===== src/rtl/rc4_key_search_ctrl_if.sv =====
// Controller <-> phase-block/RAM bundle for the RC4 key search scheduler.
// The master modport is the controller side, the slave modport is the phase-block/RAM side.
`timescale 1ns/1ps
interface rc4_key_search_ctrl_if;
  // Handshake: a phase runs while its *_start is high; the phase raises its latched
  // *_done, the controller drops *_start and pulses sub_reset, which clears that done.
  logic        start;
  logic        sub_reset;
  logic        init_start;
  logic        shuf_start;
  logic        dec_start;
  logic        init_done;
  logic        shuf_done;
  logic        dec_done;
  logic        dec_valid;
  logic [7:0]  init_addr;
  logic [7:0]  shuf_addr;
  logic [7:0]  dec_addr;
  logic [7:0]  init_data;
  logic [7:0]  shuf_data;
  logic [7:0]  dec_data;
  logic        init_write;
  logic        shuf_write;
  logic        dec_write;
  logic [7:0]  mem_addr;
  logic [7:0]  mem_data;
  logic        mem_write;
  logic [23:0] secret_key;
  logic        busy;
  logic        key_found;
  logic        key_exhausted;
  logic [3:0]  state_dbg;

  modport master (
    input  start, init_done, shuf_done, dec_done, dec_valid,
           init_addr, shuf_addr, dec_addr, init_data, shuf_data, dec_data,
           init_write, shuf_write, dec_write,
    output sub_reset, init_start, shuf_start, dec_start,
           mem_addr, mem_data, mem_write, secret_key,
           busy, key_found, key_exhausted, state_dbg
  );

  modport slave (
    output start, init_done, shuf_done, dec_done, dec_valid,
           init_addr, shuf_addr, dec_addr, init_data, shuf_data, dec_data,
           init_write, shuf_write, dec_write,
    input  sub_reset, init_start, shuf_start, dec_start,
           mem_addr, mem_data, mem_write, secret_key,
           busy, key_found, key_exhausted, state_dbg
  );
endinterface


===== src/rtl/rc4_key_search_ctrl.sv =====
// RC4 brute-force scheduler: runs init/shuffle/decrypt per candidate key and owns the S-RAM mux.
// Optional per-phase watchdog enabled by defining RC4_PHASE_TIMEOUT_EN.
`timescale 1ns/1ps
module rc4_key_search_ctrl #(
  parameter logic [23:0] KEY_START      = 24'h000000,
  parameter logic [23:0] KEY_END        = 24'h3FFFFF,
  parameter int          TIMEOUT_CYCLES = 2048
) (
  input  logic                 clk,
  input  logic                 reset_n,
  rc4_key_search_ctrl_if.master bus
);

  typedef enum logic [3:0] {
    S_IDLE, S_CLR, S_INIT, S_CLR2, S_SHUF, S_CLR3, S_DEC, S_CHECK, S_NEXT,
    S_FOUND, S_EXHAUSTED
`ifdef RC4_PHASE_TIMEOUT_EN
    , S_TIMEOUT
`endif
  } state_t;

  // The watchdog is 12 bits wide, so the limit must fit in 1..4096.
  if (TIMEOUT_CYCLES < 1 || TIMEOUT_CYCLES > 4096) begin : g_bad_timeout
    $error("TIMEOUT_CYCLES out of range");
  end

  state_t      state_q, state_d;
  logic [23:0] key_q, key_d;

`ifdef RC4_PHASE_TIMEOUT_EN
  localparam logic [11:0] TO_LAST = 12'(TIMEOUT_CYCLES - 1);
  logic [11:0] wdog_q, wdog_d;
  logic        in_phase;
`endif

  always_ff @(posedge clk or negedge reset_n) begin
    if (!reset_n) begin
      state_q <= S_IDLE;
      key_q   <= KEY_START;
`ifdef RC4_PHASE_TIMEOUT_EN
      wdog_q  <= 12'd0;
`endif
    end else begin
      state_q <= state_d;
      key_q   <= key_d;
`ifdef RC4_PHASE_TIMEOUT_EN
      wdog_q  <= wdog_d;
`endif
    end
  end

  always_comb begin
    state_d = state_q;
    key_d   = key_q;
    case (state_q)
      S_IDLE, S_FOUND, S_EXHAUSTED: begin
        if (bus.start) begin
          state_d = S_CLR;
          key_d   = KEY_START;
        end
      end
`ifdef RC4_PHASE_TIMEOUT_EN
      S_TIMEOUT: begin
        if (bus.start) begin
          state_d = S_CLR;
          key_d   = KEY_START;
        end
      end
`endif
      S_CLR:   state_d = S_INIT;
      S_INIT:  if (bus.init_done) state_d = S_CLR2;
      S_CLR2:  state_d = S_SHUF;
      S_SHUF:  if (bus.shuf_done) state_d = S_CLR3;
      S_CLR3:  state_d = S_DEC;
      S_DEC:   if (bus.dec_done) state_d = S_CHECK;
      S_CHECK: begin
        if (bus.dec_valid)        state_d = S_FOUND;
        else if (key_q == KEY_END) state_d = S_EXHAUSTED;
        else                      state_d = S_NEXT;
      end
      S_NEXT: begin
        key_d   = key_q + 24'd1;
        state_d = S_CLR;
      end
      default: state_d = S_IDLE;
    endcase
`ifdef RC4_PHASE_TIMEOUT_EN
    // A phase that has not finished by its last allowed cycle is abandoned.
    if (in_phase && state_d == state_q && wdog_q == TO_LAST) state_d = S_TIMEOUT;
`endif
  end

`ifdef RC4_PHASE_TIMEOUT_EN
  assign in_phase = (state_q == S_INIT) || (state_q == S_SHUF) || (state_q == S_DEC);
  assign wdog_d   = (in_phase && state_d == state_q) ? wdog_q + 12'd1 : 12'd0;
`endif

  always_comb begin
    bus.sub_reset     = 1'b0;
    bus.busy          = 1'b1;
    bus.key_found     = 1'b0;
    bus.key_exhausted = 1'b0;
    case (state_q)
      S_IDLE:                  begin bus.sub_reset = 1'b1; bus.busy = 1'b0; end
      S_CLR, S_CLR2, S_CLR3,
      S_NEXT:                  bus.sub_reset = 1'b1;
      S_FOUND:                 begin bus.busy = 1'b0; bus.key_found = 1'b1; end
      S_EXHAUSTED:             begin bus.busy = 1'b0; bus.key_exhausted = 1'b1; end
`ifdef RC4_PHASE_TIMEOUT_EN
      S_TIMEOUT: begin
        bus.busy          = 1'b0;
        bus.key_exhausted = 1'b1;
        bus.sub_reset     = 1'b1;
      end
`endif
      default: ;
    endcase
  end

  assign bus.init_start = (state_q == S_INIT);
  assign bus.shuf_start = (state_q == S_SHUF);
  assign bus.dec_start  = (state_q == S_DEC);
  assign bus.secret_key = key_q;
  assign bus.state_dbg  = state_q;

  // Only the phase that owns the current state reaches the RAM.
  always_comb begin
    bus.mem_addr  = 8'h00;
    bus.mem_data  = 8'h00;
    bus.mem_write = 1'b0;
    case (state_q)
      S_INIT: begin
        bus.mem_addr  = bus.init_addr;
        bus.mem_data  = bus.init_data;
        bus.mem_write = bus.init_write;
      end
      S_SHUF: begin
        bus.mem_addr  = bus.shuf_addr;
        bus.mem_data  = bus.shuf_data;
        bus.mem_write = bus.shuf_write;
      end
      S_DEC: begin
        bus.mem_addr  = bus.dec_addr;
        bus.mem_data  = bus.dec_data;
        bus.mem_write = bus.dec_write;
      end
      default: ;
    endcase
  end

endmodule


===== src/flat_wrapper.sv =====
// flat-port wrapper written by rule: the top's interface ports become plain ports
module rc4_key_search_ctrl_flat 
#(
  parameter logic [23:0] KEY_START      = 24'h000000,
  parameter logic [23:0] KEY_END        = 24'h3FFFFF,
  parameter int          TIMEOUT_CYCLES = 2048
)
  (clk, reset_n, bus_start, bus_init_done, bus_shuf_done, bus_dec_done, bus_dec_valid, bus_init_addr, bus_shuf_addr, bus_dec_addr, bus_init_data, bus_shuf_data, bus_dec_data, bus_init_write, bus_shuf_write, bus_dec_write, bus_sub_reset, bus_init_start, bus_shuf_start, bus_dec_start, bus_mem_addr, bus_mem_data, bus_mem_write, bus_secret_key, bus_busy, bus_key_found, bus_key_exhausted, bus_state_dbg);
  rc4_key_search_ctrl_if bus_i ();
  input  logic clk;
  input  logic reset_n;
  input wire logic [$bits(bus_i.start)-1:0] bus_start;
  input wire logic [$bits(bus_i.init_done)-1:0] bus_init_done;
  input wire logic [$bits(bus_i.shuf_done)-1:0] bus_shuf_done;
  input wire logic [$bits(bus_i.dec_done)-1:0] bus_dec_done;
  input wire logic [$bits(bus_i.dec_valid)-1:0] bus_dec_valid;
  input wire logic [$bits(bus_i.init_addr)-1:0] bus_init_addr;
  input wire logic [$bits(bus_i.shuf_addr)-1:0] bus_shuf_addr;
  input wire logic [$bits(bus_i.dec_addr)-1:0] bus_dec_addr;
  input wire logic [$bits(bus_i.init_data)-1:0] bus_init_data;
  input wire logic [$bits(bus_i.shuf_data)-1:0] bus_shuf_data;
  input wire logic [$bits(bus_i.dec_data)-1:0] bus_dec_data;
  input wire logic [$bits(bus_i.init_write)-1:0] bus_init_write;
  input wire logic [$bits(bus_i.shuf_write)-1:0] bus_shuf_write;
  input wire logic [$bits(bus_i.dec_write)-1:0] bus_dec_write;
  output wire logic [$bits(bus_i.sub_reset)-1:0] bus_sub_reset;
  output wire logic [$bits(bus_i.init_start)-1:0] bus_init_start;
  output wire logic [$bits(bus_i.shuf_start)-1:0] bus_shuf_start;
  output wire logic [$bits(bus_i.dec_start)-1:0] bus_dec_start;
  output wire logic [$bits(bus_i.mem_addr)-1:0] bus_mem_addr;
  output wire logic [$bits(bus_i.mem_data)-1:0] bus_mem_data;
  output wire logic [$bits(bus_i.mem_write)-1:0] bus_mem_write;
  output wire logic [$bits(bus_i.secret_key)-1:0] bus_secret_key;
  output wire logic [$bits(bus_i.busy)-1:0] bus_busy;
  output wire logic [$bits(bus_i.key_found)-1:0] bus_key_found;
  output wire logic [$bits(bus_i.key_exhausted)-1:0] bus_key_exhausted;
  output wire logic [$bits(bus_i.state_dbg)-1:0] bus_state_dbg;
  assign bus_i.start = bus_start;
  assign bus_i.init_done = bus_init_done;
  assign bus_i.shuf_done = bus_shuf_done;
  assign bus_i.dec_done = bus_dec_done;
  assign bus_i.dec_valid = bus_dec_valid;
  assign bus_i.init_addr = bus_init_addr;
  assign bus_i.shuf_addr = bus_shuf_addr;
  assign bus_i.dec_addr = bus_dec_addr;
  assign bus_i.init_data = bus_init_data;
  assign bus_i.shuf_data = bus_shuf_data;
  assign bus_i.dec_data = bus_dec_data;
  assign bus_i.init_write = bus_init_write;
  assign bus_i.shuf_write = bus_shuf_write;
  assign bus_i.dec_write = bus_dec_write;
  assign bus_sub_reset = bus_i.sub_reset;
  assign bus_init_start = bus_i.init_start;
  assign bus_shuf_start = bus_i.shuf_start;
  assign bus_dec_start = bus_i.dec_start;
  assign bus_mem_addr = bus_i.mem_addr;
  assign bus_mem_data = bus_i.mem_data;
  assign bus_mem_write = bus_i.mem_write;
  assign bus_secret_key = bus_i.secret_key;
  assign bus_busy = bus_i.busy;
  assign bus_key_found = bus_i.key_found;
  assign bus_key_exhausted = bus_i.key_exhausted;
  assign bus_state_dbg = bus_i.state_dbg;
  rc4_key_search_ctrl #(.KEY_START(KEY_START), .KEY_END(KEY_END), .TIMEOUT_CYCLES(TIMEOUT_CYCLES)) u_core (.clk(clk), .reset_n(reset_n), .bus(bus_i));
endmodule

===== config.mk =====
export PLATFORM = ihp-sg13g2
export DESIGN_NAME = rc4_key_search_ctrl_flat
export DESIGN_NICKNAME = d
export VERILOG_FILES = /design/src/rtl/rc4_key_search_ctrl_if.sv /design/src/rtl/rc4_key_search_ctrl.sv /design/src/flat_wrapper.sv
export SDC_FILE = /design/constraint.sdc
export NUM_CORES = 1
export LEC_CHECK = 0
export BUFFER_PORTS_ARGS = -buffer_cell sg13g2_buf_2
export CELL_PAD_IN_SITES_DETAIL_PLACEMENT = 1
export CELL_PAD_IN_SITES_GLOBAL_PLACEMENT = 2
export CORE_ASPECT_RATIO = 0.75
export CORE_MARGIN = 20
export CORE_UTILIZATION = 29
export CTS_BUF_LIST = sg13g2_buf_4 sg13g2_buf_8 sg13g2_buf_16
export DETAILED_ROUTE_END_ITERATION = 10
export PLACE_DENSITY_LB_ADDON = 0.1
export SLEW_MARGIN = 30
export SYNTH_ARGS = -nofsm -noshare
export SYNTH_HDL_FRONTEND = slang
export SYNTH_SLANG_ARGS = --single-unit

===== constraint.sdc =====
create_clock -name clk -period 4.35 [get_ports clk]
set_input_delay 1.305 -clock clk [delete_from_list [all_inputs] [get_ports clk]]
set_output_delay 1.305 -clock clk [all_outputs]
set_load 0.01 [all_outputs]

==> Word-level counts from Yosys, hierarchy flattened <==
Cells that the tools add are included.
{ "op_classes": {"n_addsub": 1, "mul": 0, "n_div": 0, "order_cmp": 0, "eq_ne": 15, "shift": 0, "n_mux": 16, "n_bitwise": 0, "reduce_logical": 6} }
{ "ops": {"columns": ["cell", "n"], "rows": [
  ["24-bit case mux with 2 select lines", 1],
  ["8-bit case mux with 3 select lines", 2],
  ["4-bit case mux with 9 select lines", 1],
  ["24-bit by 1-bit adder with 24-bit output (second input constant)", 1],
  ["24-bit by 22-bit equality test with 1-bit output (second input constant)", 1],
  ["24-bit 2-to-1 mux", 1],
  ["4-bit 2-to-1 mux", 5],
  ["4-bit by 3-bit equality test with 1-bit output (second input constant)", 4],
  ["4-bit equality test (second input constant)", 3],
  ["4-bit by 2-bit equality test with 1-bit output (second input constant)", 2],
  ["2-bit inequality test (second input constant)", 3],
  ["5-bit OR reduction", 1],
  ["4-bit by 1-bit equality test with 1-bit output (second input constant)", 1],
  ["4-bit zero test", 1],
  ["1-bit 2-to-1 mux", 4],
  ["4-bit AND reduction", 1],
  ["1-bit case mux with 3 select lines", 1],
  ["3-bit OR reduction", 1],
  ["2-bit 2-to-1 mux", 1],
  ["2-bit by 1-bit inequality test with 1-bit output (second input constant)", 1],
  ["2-bit AND reduction", 1],
  ["2-bit nonzero test", 1]
]} }
{ "word_totals": {"register_bits": 28, "latchBits": 0, "ramBits": 0, "rom_bits": 0, "input_bits": 58, "out_inout_bits": 52, "wordCells": 40, "n_memories": 0} }

==> Depth between registers and ports, before layout <==
Gate-level depths: netlist of the first run.
{ "depth": {"word_depth": 4, "depth_mapped": 7, "mapped_depth_nobuf": 5} }

==> Worst setup path before layout of the first run <==
No wires, ideal clock.
{ "synth_timing": {"kind": "input to output", "from": "in bus_init_addr[5]", "to": "out bus_mem_addr[5]", "arrival_ps": 1461, "t_required_ps": 3045, "path_slack_ps": 1584, "stages": 2, "path_buffers": 0, "path_cell_list": "a22oi_1 nand2_1"} }
{ "synth_via": {"elab_chain_cells": 1} }
{ "synth_lines": {"columns": ["element", "line_no", "text"], "rows": [
  ["start: declaration", "flat_wrapper.sv:17", "input wire logic [$bits(bus_i.init_addr)-1:0] bus_init_addr;"],
  ["8-bit case mux with 3 select lines", "rc4_key_search_ctrl.sv:131", "case (state_q)"],
  ["end: declaration", "flat_wrapper.sv:30", "output wire logic [$bits(bus_i.mem_addr)-1:0] bus_mem_addr;"]
]} }
No other way between the ends.

==> Worst setup path after layout of the first run <==
{ "layout_timing": {"from": "reg u_core.state_q[0] (netlist: u_core.bus.state_dbg[0])", "to": "out bus_mem_data[2]"} }
{ "layout_via": {"elab_chain_cells": 2, "elab_cells_between_ends": 4, "classes_between": "3 x eq/ne; 1 x mux"} }
{ "layout_lines": {"columns": ["element", "line_no", "text"], "rows": [
  ["start: declaration", "rc4_key_search_ctrl.sv:27", "state_t state_q, state_d;"],
  ["start signal: assignment", "rc4_key_search_ctrl.sv:44", "state_q <= state_d;"],
  ["4-bit by 3-bit equality test with 1-bit output / 4-bit by 2-bit equality test with 1-bit output (equally long branches)", "rc4_key_search_ctrl.sv:131", null],
  ["8-bit case mux with 3 select lines *", "rc4_key_search_ctrl.sv:131", null],
  ["end: declaration", "flat_wrapper.sv:31", "output wire logic [$bits(bus_i.mem_data)-1:0] bus_mem_data;"]
]} }
Mark *: on every way between the ends. The rest lies on a longest branch, timed or not.

==> results.tsv, run 1 <==
stage	metric	value	unit
grt	vias in the first global route	2197	
worst_setup_path	crit path buf inv count	4	
routing	Routed WL	10.21	mm
floorplan	Die Ht	133.5	µm
floorplan	Core Area	11280	µm²
routing	drt wl/cell	28.12	µm
power	Lkg Pwr	408.0	nW
final_layout	final core utilization	39.72	%
synthesis	Cells after Synth	241	
clock_network	clock latency on the worst-skew pair	200	ps
worst_setup_path	worst-path cell chain	buf_1, or2_1, nor2_1, buf_1, buf_1, nand2_1, nand2_1, buf_2	
clock_network	Root Driver	buf_4	
power	Total Power	1.090	mW
worst_setup_path	reg2reg start	u_core.bus.state_dbg[0]$_DFFE_PN0P_	
grt	total global routing overflow	0	
synthesis	YS warnings	1	
routing	remaining routing DRC violations	0	
worst_hold_path	Min-Delay Path Class	flip-flop to flip-flop	
sta	fin crit period	2951	ps
clock_network	Hold-fix buffers, CTS	0	
floorplan	io pins	110	
grt	global-route wire length before repair	15.16	mm
worst_hold_path	Hold Crit Depth	1	
worst_setup_path	CP Class	flip-flop to output port	
worst_setup_path	Critical Path AT	1650	ps
clock_network	clock sink count	28	
worst_setup_path	most frequent CP cell	buf_1	
grt	gr usage total	6.092	%
synthesis	main combinational cell family by area after synthesis	simple AND/OR/NAND/NOR gates	
clock_network	Max clock buf depth	2	
worst_setup_path	endpoint type of the worst setup path	output port	
routing	vias	2072	
final_layout	fin nets	423	
clock_network	CTS buffer count	5	
worst_setup_path	slowest CP cell	nor2_1	
floorplan	Die Width	164.6	µm
synthesis	sequential area share after synthesis	40.61	%
synthesis	simple-gate portion of the synthesized area	34.75	%
power	Peak VDD IR	4.313	mV
sta	f_max	338.9	MHz
floorplan	DIE AREA	21970	µm²
place	DP Wirelength	8.691	mm
sta	final setup violation count	0	
synthesis	xor/xnor share of the synthesized area	2.578	%
clock_network	Worst-path clk slew	60	ps
synthesis	Mapped Area	3378	µm²
clock_network	H-tree depth	2	
synthesis	Compound-Gate Fraction of Synth Area	15.13	%
routing	WL Metal2	5.253	mm
sta	final hold vios	0	
run	max-cap check violation count	0	
routing	WL Metal4	32	µm
sta	max-fanout violation count	0	
power	P per Cell Area	243.3	nW/µm²
synthesis	area leader, netlist	dfrbpq_1	
place	PortBufs	109	
synthesis	post-synthesis net count	299	
sta	relative slew slack	79.89	%
routing	vias per cell	5.708	
worst_setup_path	Crit Path Max Fanout	8	
synthesis	synth unique cells	32	
sta	Worst Hold Slack	315.6	ps
worst_hold_path	hold_sp	u_core.bus.secret_key[5]$_DFFE_PN0P_	
final_layout	share of cells above drive strength 1	33.06	%
routing	Metal3 WL	4.922	mm
synthesis	#FFs+latches synth	28	
synthesis	Synth area leaders	dfrbpq_1 41%, nand2_1 9.9%, a22oi_1 6.1%	
worst_setup_path	worst reg2reg path depth	7	
synthesis	mux cell area share after synthesis	2.740	%
routing	antenna-violating nets left	0	
final_layout	area delta synth->final	32.60	%
run_status	outcome	completed	
worst_setup_path	CP startpoint kind	flip-flop	
floorplan	Tap Cells	0	
worst_setup_path	Stages on worst setup path	8	
sta	TNS Setup	0	ps
clock_network	CTS tree	done	
synthesis	post-synth top area share	40.61	%
sta	Slew Limit Fails	0	
synthesis	Avg Inst Size Synth	14.02	µm²
grt	largest net degree at the start of global routing	9	
floorplan	Cell Rows	24	
sta	RSZ-0062 raised after global routing	no	
sta	Worst-Margin Slew	504.3	ps
clock_network	Post-CTS Resized	0	
grt	antenna violations before repair	0	
worst_setup_path	Worst Path Required	3040	ps
worst_setup_path	worst reg2reg setup slack	2860	ps
worst_setup_path	max incr delay on CP	290	ps
worst_hold_path	Hold EP	u_core.bus.secret_key[5]$_DFFE_PN0P_	
place	routability cong.	0.5028	
floorplan	starting density of the core	29.95	%
worst_setup_path	Top Family by Delay on Critical Path	buffers and inverters	
worst_setup_path	Worst R2R End	u_core.bus.secret_key[14]$_DFFE_PN0P_	
clock_network	# Post-CTS Setup Buffers	0	
sta	Final period util	67.84	%
routing	drt initial violations	69	
routing	top layer used by detailed routing	Metal4	
routing	Pre-antenna DRT Iters	4	
sta	clock skew	5.431	ps
final_layout	Antenna Cells	0	
cell families (layout without fill, tap and decap cells):
logic type | count (synthesis) | count (layout)
compound gates | 50 | 50
xor+xnor | 6 | 6
buf+inv | 19 | 141
flops | 28 | 28
mux | 5 | 5
simple gates | 133 | 133
where the power goes:
part	internal (mW)	switching, mW	total, mW
Clock	0.0427	0.0573	0.100
Combinational	0.218	0.281	0.500
Sequential	0.439	0.0506	0.490
layer usage:
metal,vias up,GRT usage (%)
Metal1,1125,-
Metal2,937,14.11
Metal3,10,10.61
Metal4,0,0
Metal5,-,0
cell usage in the layout, fill, tap and decap left out, drive strengths merged, types with 6 or more instances in the layout:
cell    count
nand2      46
a22oi      19
dfrbpq     28
nor2       24
o21ai      18
inv         8
nand3      22
nand4       6
buf       133
nand2b     11
a21oi       7
per-stage QoR:
stage / worst slack (ps) / instance area, µm² / instances
finish: 1399 / 4480 / 363
global route: 1202 / 4480 / 363
CTS: 1345 / 4480 / 363
detailed placement: 1436 / 4407 / 358
global placement: 1429 / 4407 / 358
floorplan: 1584 / 3378 / 241
registers in the layout, indices dropped and copies added, names as in the netlist:
register,count
u_core.bus.secret_key,24
u_core.bus.state_dbg,4
layout make-up:
class / count / area [µm²]
Multi-Input combinational cell: 194 / 1865
Sequential cell: 28 / 1372
Inverter: 8 / 43.55
Clock buffer: 5 / 72.58
Fill cell: 867 / 6799
Timing Repair Buffer: 128 / 1127
cells in the mapped netlist:
cell type  number
nand3b_1        2
inv_1           8
nand3_1        22
mux2_1          4
buf_1           7
nand4_1         6
xor2_1          1
buf_2           2
nor2_1         24
a221oi_1        1
xnor2_1         5
nor3_2          2
nand2_1        46
nor2b_2         1
nor4_1          4
and4_2          1
and2_1          2
and4_1          3
mux2_2          1
nand2b_1       11
buf_4           2
a21o_1          5
nor3_1          2
a22oi_1        19
nor4_2          1
or3_1           1
or2_1           2
or4_1           2
o21ai_1        18
dfrbpq_1       28
nor2b_1         1
a21oi_1         7
worst max-delay path by stage:
stage	startpoint	endpoint	slack (ps)
after CTS	u_core.bus.state_dbg[0]$_DFFE_PN0P_	bus_mem_addr[6]	1350
after global placement	bus_init_data[7]	bus_mem_data[7]	1430
after detailed placement	bus_init_data[0]	bus_mem_data[0]	1440
final	u_core.bus.state_dbg[0]$_DFFE_PN0P_	bus_mem_data[2]	1400
after global routing	u_core.bus.state_dbg[0]$_DFFE_PN0P_	bus_mem_data[4]	1200
after floorplan	bus_init_addr[5]	bus_mem_addr[5]	1580
Power figures use the tool's default switching activity.
==> inputs of run 2 (changes only) <==
--- a/config.mk
+++ b/config.mk
@@ -10,7 +10,7 @@
 export CELL_PAD_IN_SITES_GLOBAL_PLACEMENT = 2
 export CORE_ASPECT_RATIO = 0.75
 export CORE_MARGIN = 20
-export CORE_UTILIZATION = 29
+export CORE_UTILIZATION = 24
 export CTS_BUF_LIST = sg13g2_buf_4 sg13g2_buf_8 sg13g2_buf_16
 export DETAILED_ROUTE_END_ITERATION = 10
 export PLACE_DENSITY_LB_ADDON = 0.1
==> constraint.sdc (replaced) <==
create_clock -name clk -period 2.6 [get_ports clk]
set_input_delay 0.78 -clock clk [delete_from_list [all_inputs] [get_ports clk]]
set_output_delay 0.78 -clock clk [all_outputs]
set_load 0.01 [all_outputs]
==> run 2 against run 1 <==
Net effect:
- count of clock-buffer cells in the layout unchanged
- register-to-register slack worse by 1900 ps
- critical endpoint is now bus_mem_data[5]
- combinational power grew 70%
- utilization decreased by 6.2 points
==> results.tsv, run 2 (synthesis results as in run 1) <==
stage	metric	value	unit	change
run_status	outcome	completed		
power	P_int	1.181	mW	+69%
clock_network	clock sink count	28		unchanged
routing	WL Metal4	36	µm	+13%
grt	global-route wire length before repair	16.07	mm	+6.0%
power	switching share of total power	35.36	%	-0.35 points
power	Lkg Pwr	540.6	nW	+32%
clock_network	CTS buffer count	5		unchanged
floorplan	Cell Rows	26		+8.3%
routing	remaining routing DRC violations	0		unchanged
power	Total Power	1.828	mW	+68%
power	Peak VDD IR	8.668	mV	+100%
final_layout	fin nets	427		+0.95%
place	pre-CTS WS	616.5	ps	-819.1 ps
place	placed inst area	4436	µm²	+0.66%
final_layout	most frequent cells in the layout	109 x buf_2, 46 x nand2_1, 28 x dfrbpq_1, 24 x nor2_1, 23 x buf_1		
power	Clk pwr share	9.2	%	about the same
final_layout	Largest register FFs	24		unchanged
sta	relative slew slack	81.35	%	+1.5 points
final_layout	Antenna Cells	0		unchanged
final_layout	Post-Layout Inst Area	4509	µm²	+0.65%
grt	largest net degree at the start of global routing	9		unchanged
sta	final setup violation count	0		unchanged
grt	gr usage total	5.661	%	-0.43 points
routing	vias	2117		+2.2%
routing	antenna-violating nets left	0		unchanged
floorplan	DIE AREA	25270	µm²	+15%
clock_network	Max clock buf depth	2		unchanged
grt	antenna violations before repair	0		unchanged
floorplan	Die Width	177	µm	+7.5%
sta	max-fanout violation count	0		unchanged
place	PortBufs	109		unchanged
routing	vias per cell	5.768		+1.1%
routing	drt initial violations	59		-14%
sta	clock skew	8.303	ps	+2.872 ps
sta	TNS Setup	0	ps	unchanged
clock_network	H-tree depth	2		unchanged
floorplan	starting density of the core	25.13	%	-4.8 points
worst_setup_path	Crit Path Max Fanout	8		unchanged
worst_setup_path	endpoint type of the worst setup path	output port		
grt	vias in the first global route	2307		+5.0%
final_layout	commonest non-fill, non-tap cell in the layout	buf_2		
place	DP Wirelength	9.205	mm	+5.9%
final_layout	area delta synth->final	33.46	%	
clock_network	Hold-fix buffers, CTS	0		unchanged
routing	Routed WL	10.89	mm	+6.7%
run	max-cap check violation count	0		unchanged
floorplan	Core Area	13440	µm²	+19%
worst_setup_path	CP Class	flip-flop to output port		
power	sequential power share	44.4	%	-0.5 points
sta	RSZ-0062 raised after global routing	no		
routing	drt wl/cell	29.66	µm	+5.5%
final_layout	share of cells above drive strength 1	32.70	%	-0.36 points
sta	Worst-Margin Slew	467.7	ps	-36.61 ps
clock_network	clock latency on the worst-skew pair	200	ps	about the same
clock_network	Post-CTS Resized	0		unchanged
worst_setup_path	Worst Path Required	1820	ps	-1220 ps
floorplan	Tap Cells	0		unchanged
routing	Pre-antenna DRT Iters	4		unchanged
sta	Final period util	84.74	%	
worst_hold_path	Min-Delay Path Class	flip-flop to flip-flop		
power	Psw	646.6	µW	+66%
clock_network	Root Driver	buf_4		
power	P per Cell Area	405.5	nW/µm²	+67%
floorplan	io pins	110		unchanged
routing	Metal3 WL	4.801	mm	-2.5%
place	routability cong.	0.5240		+4.2%
worst_setup_path	CP startpoint kind	flip-flop		
clock_network	Worst-path clk slew	60	ps	about the same
routing	WL Metal2	6.050	mm	+15%
clock_network	CTS tree	done		
sta	fin worst setup slack	396.8	ps	-1002 ps
grt	total global routing overflow	0		unchanged
clock_network	# Post-CTS Setup Buffers	0		unchanged
sta	final hold vios	0		unchanged
sta	f_max	453.9	MHz	
floorplan	Die Ht	142.8	µm	+6.9%
sta	Slew Limit Fails	0		unchanged
power	Comb pwr share	46.4	%	+0.5 points
sta	fin crit period	2203	ps	
worst_setup_path	Critical Path AT	1420	ps	-230 ps
## run 2: cell count changes in the layout (fill, tap and decap cells not counted)
cell   previous run  this run
buf_1            19        23
## run 2: final timing paths
check / from / endpoint / slack, ps / cells past startpoint
max: u_core.bus.state_dbg[0]$_DFFE_PN0P_ / bus_mem_data[5] / 400 / 7
min: u_core.bus.secret_key[5]$_DFFE_PN0P_ / u_core.bus.secret_key[5]$_DFFE_PN0P_ / 310 / 1
max reg2reg: u_core.bus.state_dbg[3]$_DFFE_PN0P_ / u_core.bus.secret_key[17]$_DFFE_PN0P_ / 940 / 8
min reg2reg: u_core.bus.secret_key[5]$_DFFE_PN0P_ / u_core.bus.secret_key[5]$_DFFE_PN0P_ / 310 / 1
max in group asynchronous: reset_n / u_core.bus.secret_key[17]$_DFFE_PN0P_ / 1440 / 2
min in group asynchronous: reset_n / u_core.bus.secret_key[0]$_DFFE_PN0P_ / 850 / 1
## run 2: stage by stage
| step | hold slack, ps | utilization [%] | std cells |
|---|---|---|---|
| 6_report | 313.6 | 33.54 | 367 |
| 2_1_floorplan | 312.5 | - | 241 |
| 5_1_grt | 341.3 | 33.54 | 367 |
| 4_1_cts | 321.1 | 33.54 | 367 |
| 3_3_place_gp | 308.0 | 33.00 | 362 |
| 3_5_place_dp | 305.8 | 33.00 | 362 |
## run 2: metal layers
layer   part of all wire (%)  GRT usage (%)
Metal2                    56          13.96
Metal3                    44          9.279
Metal4                  0.33              0
Metal5                     0              0
## run 2: worst max-delay path, stage by stage, from the launching register on
cell and delay (ps):
dfrbpq_1 210, buf_1 120, nand2b_1 170, nor2_1 260
buf_1 230, a22oi_1 90, nand2_1 50, buf_2 90
## run 2: power groups by stage
stage / clock network (mW) / registers (mW) / logic (mW)
after CTS: 0.173 / 0.814 / 0.873
after floorplan: 0 / 0.828 / 0.457
after detailed placement: 0 / 0.823 / 0.870
after global routing: 0.186 / 0.826 / 0.952
after global placement: 0 / 0.824 / 0.878
final: 0.167 / 0.812 / 0.849
## run 2: cell type report
type / instances / area [µm²]
Timing Repair Buffer: 132 / 1156
Fill cell: 1042 / 8936
Sequential cell: 28 / 1372
Clock buffer: 5 / 72.58
Inverter: 8 / 43.55
Multi-Input combinational cell: 194 / 1865
==> inputs of run 3 (changes only) <==
--- a/config.mk
+++ b/config.mk
@@ -5,12 +5,13 @@
 export SDC_FILE = /design/constraint.sdc
 export NUM_CORES = 1
 export LEC_CHECK = 0
+export ABC_AREA = 1
 export BUFFER_PORTS_ARGS = -buffer_cell sg13g2_buf_2
 export CELL_PAD_IN_SITES_DETAIL_PLACEMENT = 1
 export CELL_PAD_IN_SITES_GLOBAL_PLACEMENT = 2
 export CORE_ASPECT_RATIO = 0.75
 export CORE_MARGIN = 20
-export CORE_UTILIZATION = 24
+export CORE_UTILIZATION = 25
 export CTS_BUF_LIST = sg13g2_buf_4 sg13g2_buf_8 sg13g2_buf_16
 export DETAILED_ROUTE_END_ITERATION = 10
 export PLACE_DENSITY_LB_ADDON = 0.1
==> constraint.sdc (replaced) <==
create_clock -name clk -period 2.1 [get_ports clk]
set_input_delay 0.63 -clock clk [delete_from_list [all_inputs] [get_ports clk]]
set_output_delay 0.63 -clock clk [all_outputs]
set_load 0.01 [all_outputs]
==> run 3 against run 2 <==
Net effect:
- non-clock buffer count fell by 5
- first-iteration DRC count fell by 19%
- count of clock-buffer cells in the layout did not move
- cell area fell by 2.2%
- sequential cell count did not move
- register-to-register slack got worse by 640 ps
- worst hold slack got worse by 9.0 ps
- largest power group is now sequential cells
- highest routed layer unchanged
==> results.tsv, run 3 <==
stage	metric	value	unit	change
sta	Worst Hold Slack	304.6	ps	-8.990 ps
synthesis	YS warnings	1		unchanged
synthesis	Avg Inst Size Synth	12.47	µm²	-11%
clock_network	clock latency on the worst-skew pair	190	ps	about the same
place	routability cong.	0.4921		-6.1%
sta	Final period util	92.65	%	
synthesis	area leader, netlist	dfrbpq_1		
final_layout	commonest non-fill, non-tap cell in the layout	buf_2		
sta	final hold vios	0		unchanged
synthesis	main combinational cell family by area after synthesis	simple AND/OR/NAND/NOR gates		
synthesis	Mapped Area	3230	µm²	-4.4%
floorplan	Die Width	171.2	µm	-3.3%
final_layout	share of cells above drive strength 1	32.03	%	-0.67 points
clock_network	CTS buffer count	5		unchanged
clock_network	Root Driver	buf_4		
worst_setup_path	max incr delay on CP	230	ps	-30 ps
sta	Worst-Margin Slew	277.1	ps	-190.6 ps
power	Lkg Pwr	480.1	nW	-11%
routing	drt wl/cell	26.44	µm	-11%
worst_setup_path	Worst Setup SP	u_core.bus.state_dbg[2]$_DFFE_PN0P_		
sta	Slew Limit Fails	0		unchanged
worst_setup_path	Top Family by Delay on Critical Path	buffers and inverters		
sta	max-fanout violation count	0		unchanged
routing	drt initial violations	48		-19%
power	Peak VDD IR	6.747	mV	-22%
grt	largest net degree at the start of global routing	9		unchanged
worst_hold_path	Min-Delay Path Class	flip-flop to flip-flop		
worst_setup_path	CP Class	flip-flop to output port		
grt	total global routing overflow	0		unchanged
floorplan	starting density of the core	26.08	%	+0.95 points
final_layout	area delta synth->final	36.52	%	
clock_network	H-tree depth	2		unchanged
routing	Routed WL	10.15	mm	-6.8%
synthesis	#FFs+latches synth	28		unchanged
synthesis	sequential area share after synthesis	42.48	%	+1.9 points
synthesis	Synth area leaders	dfrbpq_1 42%, nand2_1 15%, nand3_1 7.0%		
clock_network	CTS tree	done		
worst_setup_path	reg2reg start	u_core.bus.secret_key[0]$_DFFE_PN0P_		
synthesis	top_reg_cell synth	dfrbpq_1		
floorplan	Die Ht	138.4	µm	-3.0%
floorplan	Tap Cells	0		unchanged
worst_setup_path	crit path to	bus_mem_data[2]		
final_layout	most frequent cells in the layout	109 x buf_2, 67 x nand2_1, 36 x inv_1, 29 x nor2_1, 28 x dfrbpq_1		
clock_network	Max clock buf depth	2		unchanged
sta	RSZ-0062 raised after global routing	no		
synthesis	mux cell area share after synthesis	0	%	-2.7 points
synthesis	simple-gate portion of the synthesized area	35.34	%	+0.59 points
power	Total Power	2.063	mW	+13%
floorplan	io pins	110		unchanged
worst_setup_path	Stages on worst setup path	8		+1
place	placed inst area	4322	µm²	-2.6%
sta	f_max	513.9	MHz	
final_layout	Post-Layout Inst Area	4409	µm²	-2.2%
synthesis	post-synthesis net count	317		+6.0%
routing	Pre-antenna DRT Iters	4		unchanged
sta	final setup violation count	0		unchanged
synthesis	count leader, synth	nand2_1		
sta	relative slew slack	88.95	%	+7.6 points
grt	gr usage total	5.686	%	+0.025 points
worst_setup_path	worst reg2reg setup slack	300	ps	-640 ps
routing	vias per cell	5.305		-8.0%
synthesis	xor/xnor share of the synthesized area	0	%	-2.6 points
clock_network	Worst-path clk slew	50	ps	about the same
routing	remaining routing DRC violations	0		unchanged
synthesis	Compound-Gate Fraction of Synth Area	14.49	%	-0.64 points
final_layout	fin nets	444		+4.0%
worst_setup_path	crit path buf inv count	4		+1
power	P per Cell Area	467.9	nW/µm²	+15%
floorplan	Core Area	12380	µm²	-7.9%
final_layout	Antenna Cells	0		unchanged
synthesis	Cells after Synth	259		+7.5%
run_status	outcome	completed		
sta	fin crit period	1946	ps	
worst_setup_path	worst-path cell chain	inv_1, nor2_1, inv_1, nor2_1, buf_1, nand2_1, nand3_1, buf_2		
final_layout	final core utilization	35.60	%	+2.1 points
sta	TNS Setup	0	ps	unchanged
synthesis	Synth top cells by count	67 x nand2_1, 36 x inv_1, 30 x nor2_1		
floorplan	Cell Rows	25		-3.8%
synthesis	post-synth top area share	42.48	%	+1.9 points
floorplan	DIE AREA	23700	µm²	-6.2%
synthesis	synth unique cells	21		-34%
routing	antenna-violating nets left	0		unchanged
worst_setup_path	endpoint type of the worst setup path	output port		
grt	antenna violations before repair	0		unchanged
sta	clock skew	1.270	ps	-7.033 ps
place	DP Wirelength	8.741	mm	-5.0%
grt	global-route wire length before repair	15.18	mm	-5.6%
worst_setup_path	Worst R2R End	u_core.bus.secret_key[21]$_DFFE_PN0P_		
worst_setup_path	slowest CP cell	dfrbpq_1		
routing	vias	2037		-3.8%
grt	vias in the first global route	2216		-3.9%
worst_setup_path	Worst Path Required	1470	ps	-350 ps
worst_setup_path	worst reg2reg path depth	11		+3
place	PortBufs	109		unchanged
worst_setup_path	CP startpoint kind	flip-flop		
run	max-cap check violation count	0		unchanged
clock_network	clock sink count	28		unchanged
final_layout	Largest register FFs	24		unchanged
worst_setup_path	Crit Path Max Fanout	7		-1
worst_setup_path	Critical Path AT	1320	ps	-100 ps
-- run 3: cell types whose count changed in the layout (fill, tap and decap cells not counted), sizes merged, moves of 6 or more --
cell and delta:
nor2 +6, a21oi +17, nand2b -11, inv +28
o21ai -6, nand2 +22, a22oi -11
-- run 3: worst min path at each step --
| stage | from | to | slack, ps | cells after the start |
|---|---|---|---|---|
| 2_1_floorplan | u_core.bus.secret_key[6]$_DFFE_PN0P_ | u_core.bus.secret_key[6]$_DFFE_PN0P_ | 300 | 2 |
| 3_3_place_gp | u_core.bus.secret_key[19]$_DFFE_PN0P_ | u_core.bus.secret_key[19]$_DFFE_PN0P_ | 300 | 1 |
| 3_5_place_dp | u_core.bus.secret_key[19]$_DFFE_PN0P_ | u_core.bus.secret_key[19]$_DFFE_PN0P_ | 290 | 1 |
| 4_1_cts | u_core.bus.secret_key[19]$_DFFE_PN0P_ | u_core.bus.secret_key[19]$_DFFE_PN0P_ | 310 | 1 |
| 5_1_grt | u_core.bus.secret_key[23]$_DFFE_PN0P_ | u_core.bus.secret_key[23]$_DFFE_PN0P_ | 330 | 1 |
| 6_report | u_core.bus.secret_key[15]$_DFFE_PN0P_ | u_core.bus.secret_key[15]$_DFFE_PN0P_ | 300 | 1 |
-- run 3: final cells by class --
type	instances	area (µm²)
repair buffers	127	1152
flip-flops and latches	28	1372
multi-input cells	188	1617
fillers	969	7974
clock buffers	5	72.58
inverters	36	196.0
-- run 3: where the power goes --
part           internal, mW  switching [mW]
clock                0.0882           0.107
combinational         0.398           0.531
sequential            0.869          0.0690
-- run 3: timing repair --
item / in CTS / in global routing
setup endpoints to repair: 0 / 17
hold buffers: 0 / 0
gates resized for setup: 0 / 2
setup buffers: 0 / 1
-- run 3: cells by family after synthesis --
| logic type | after synthesis |
|---|---|
| compound gates | 48 |
| buf+inv | 43 |
| flops | 28 |
| simple gates | 140 |
-- run 3: stage by stage --
| stage | setup slack, ps | instances |
|---|---|---|
| after floorplan | 398.8 | 259 |
| after detailed placement | 196.4 | 378 |
| after global placement | 304.6 | 378 |
| after CTS | 68.29 | 383 |
| final | 154.2 | 384 |
| after global routing | 29.04 | 384 |
-- run 3: layer usage --
| layer | wire [µm] | up-vias | part of all wire, % | global-route usage (%) |
|---|---|---|---|---|
| Metal1 | - | 1119 | - | - |
| Metal5 | 0 | - | 0 | 0 |
| Metal4 | 133 | 0 | 1.3 | 0 |
| Metal3 | 4316 | 12 | 43 | 9.006 |
| Metal2 | 5703 | 906 | 56 | 14.28 |
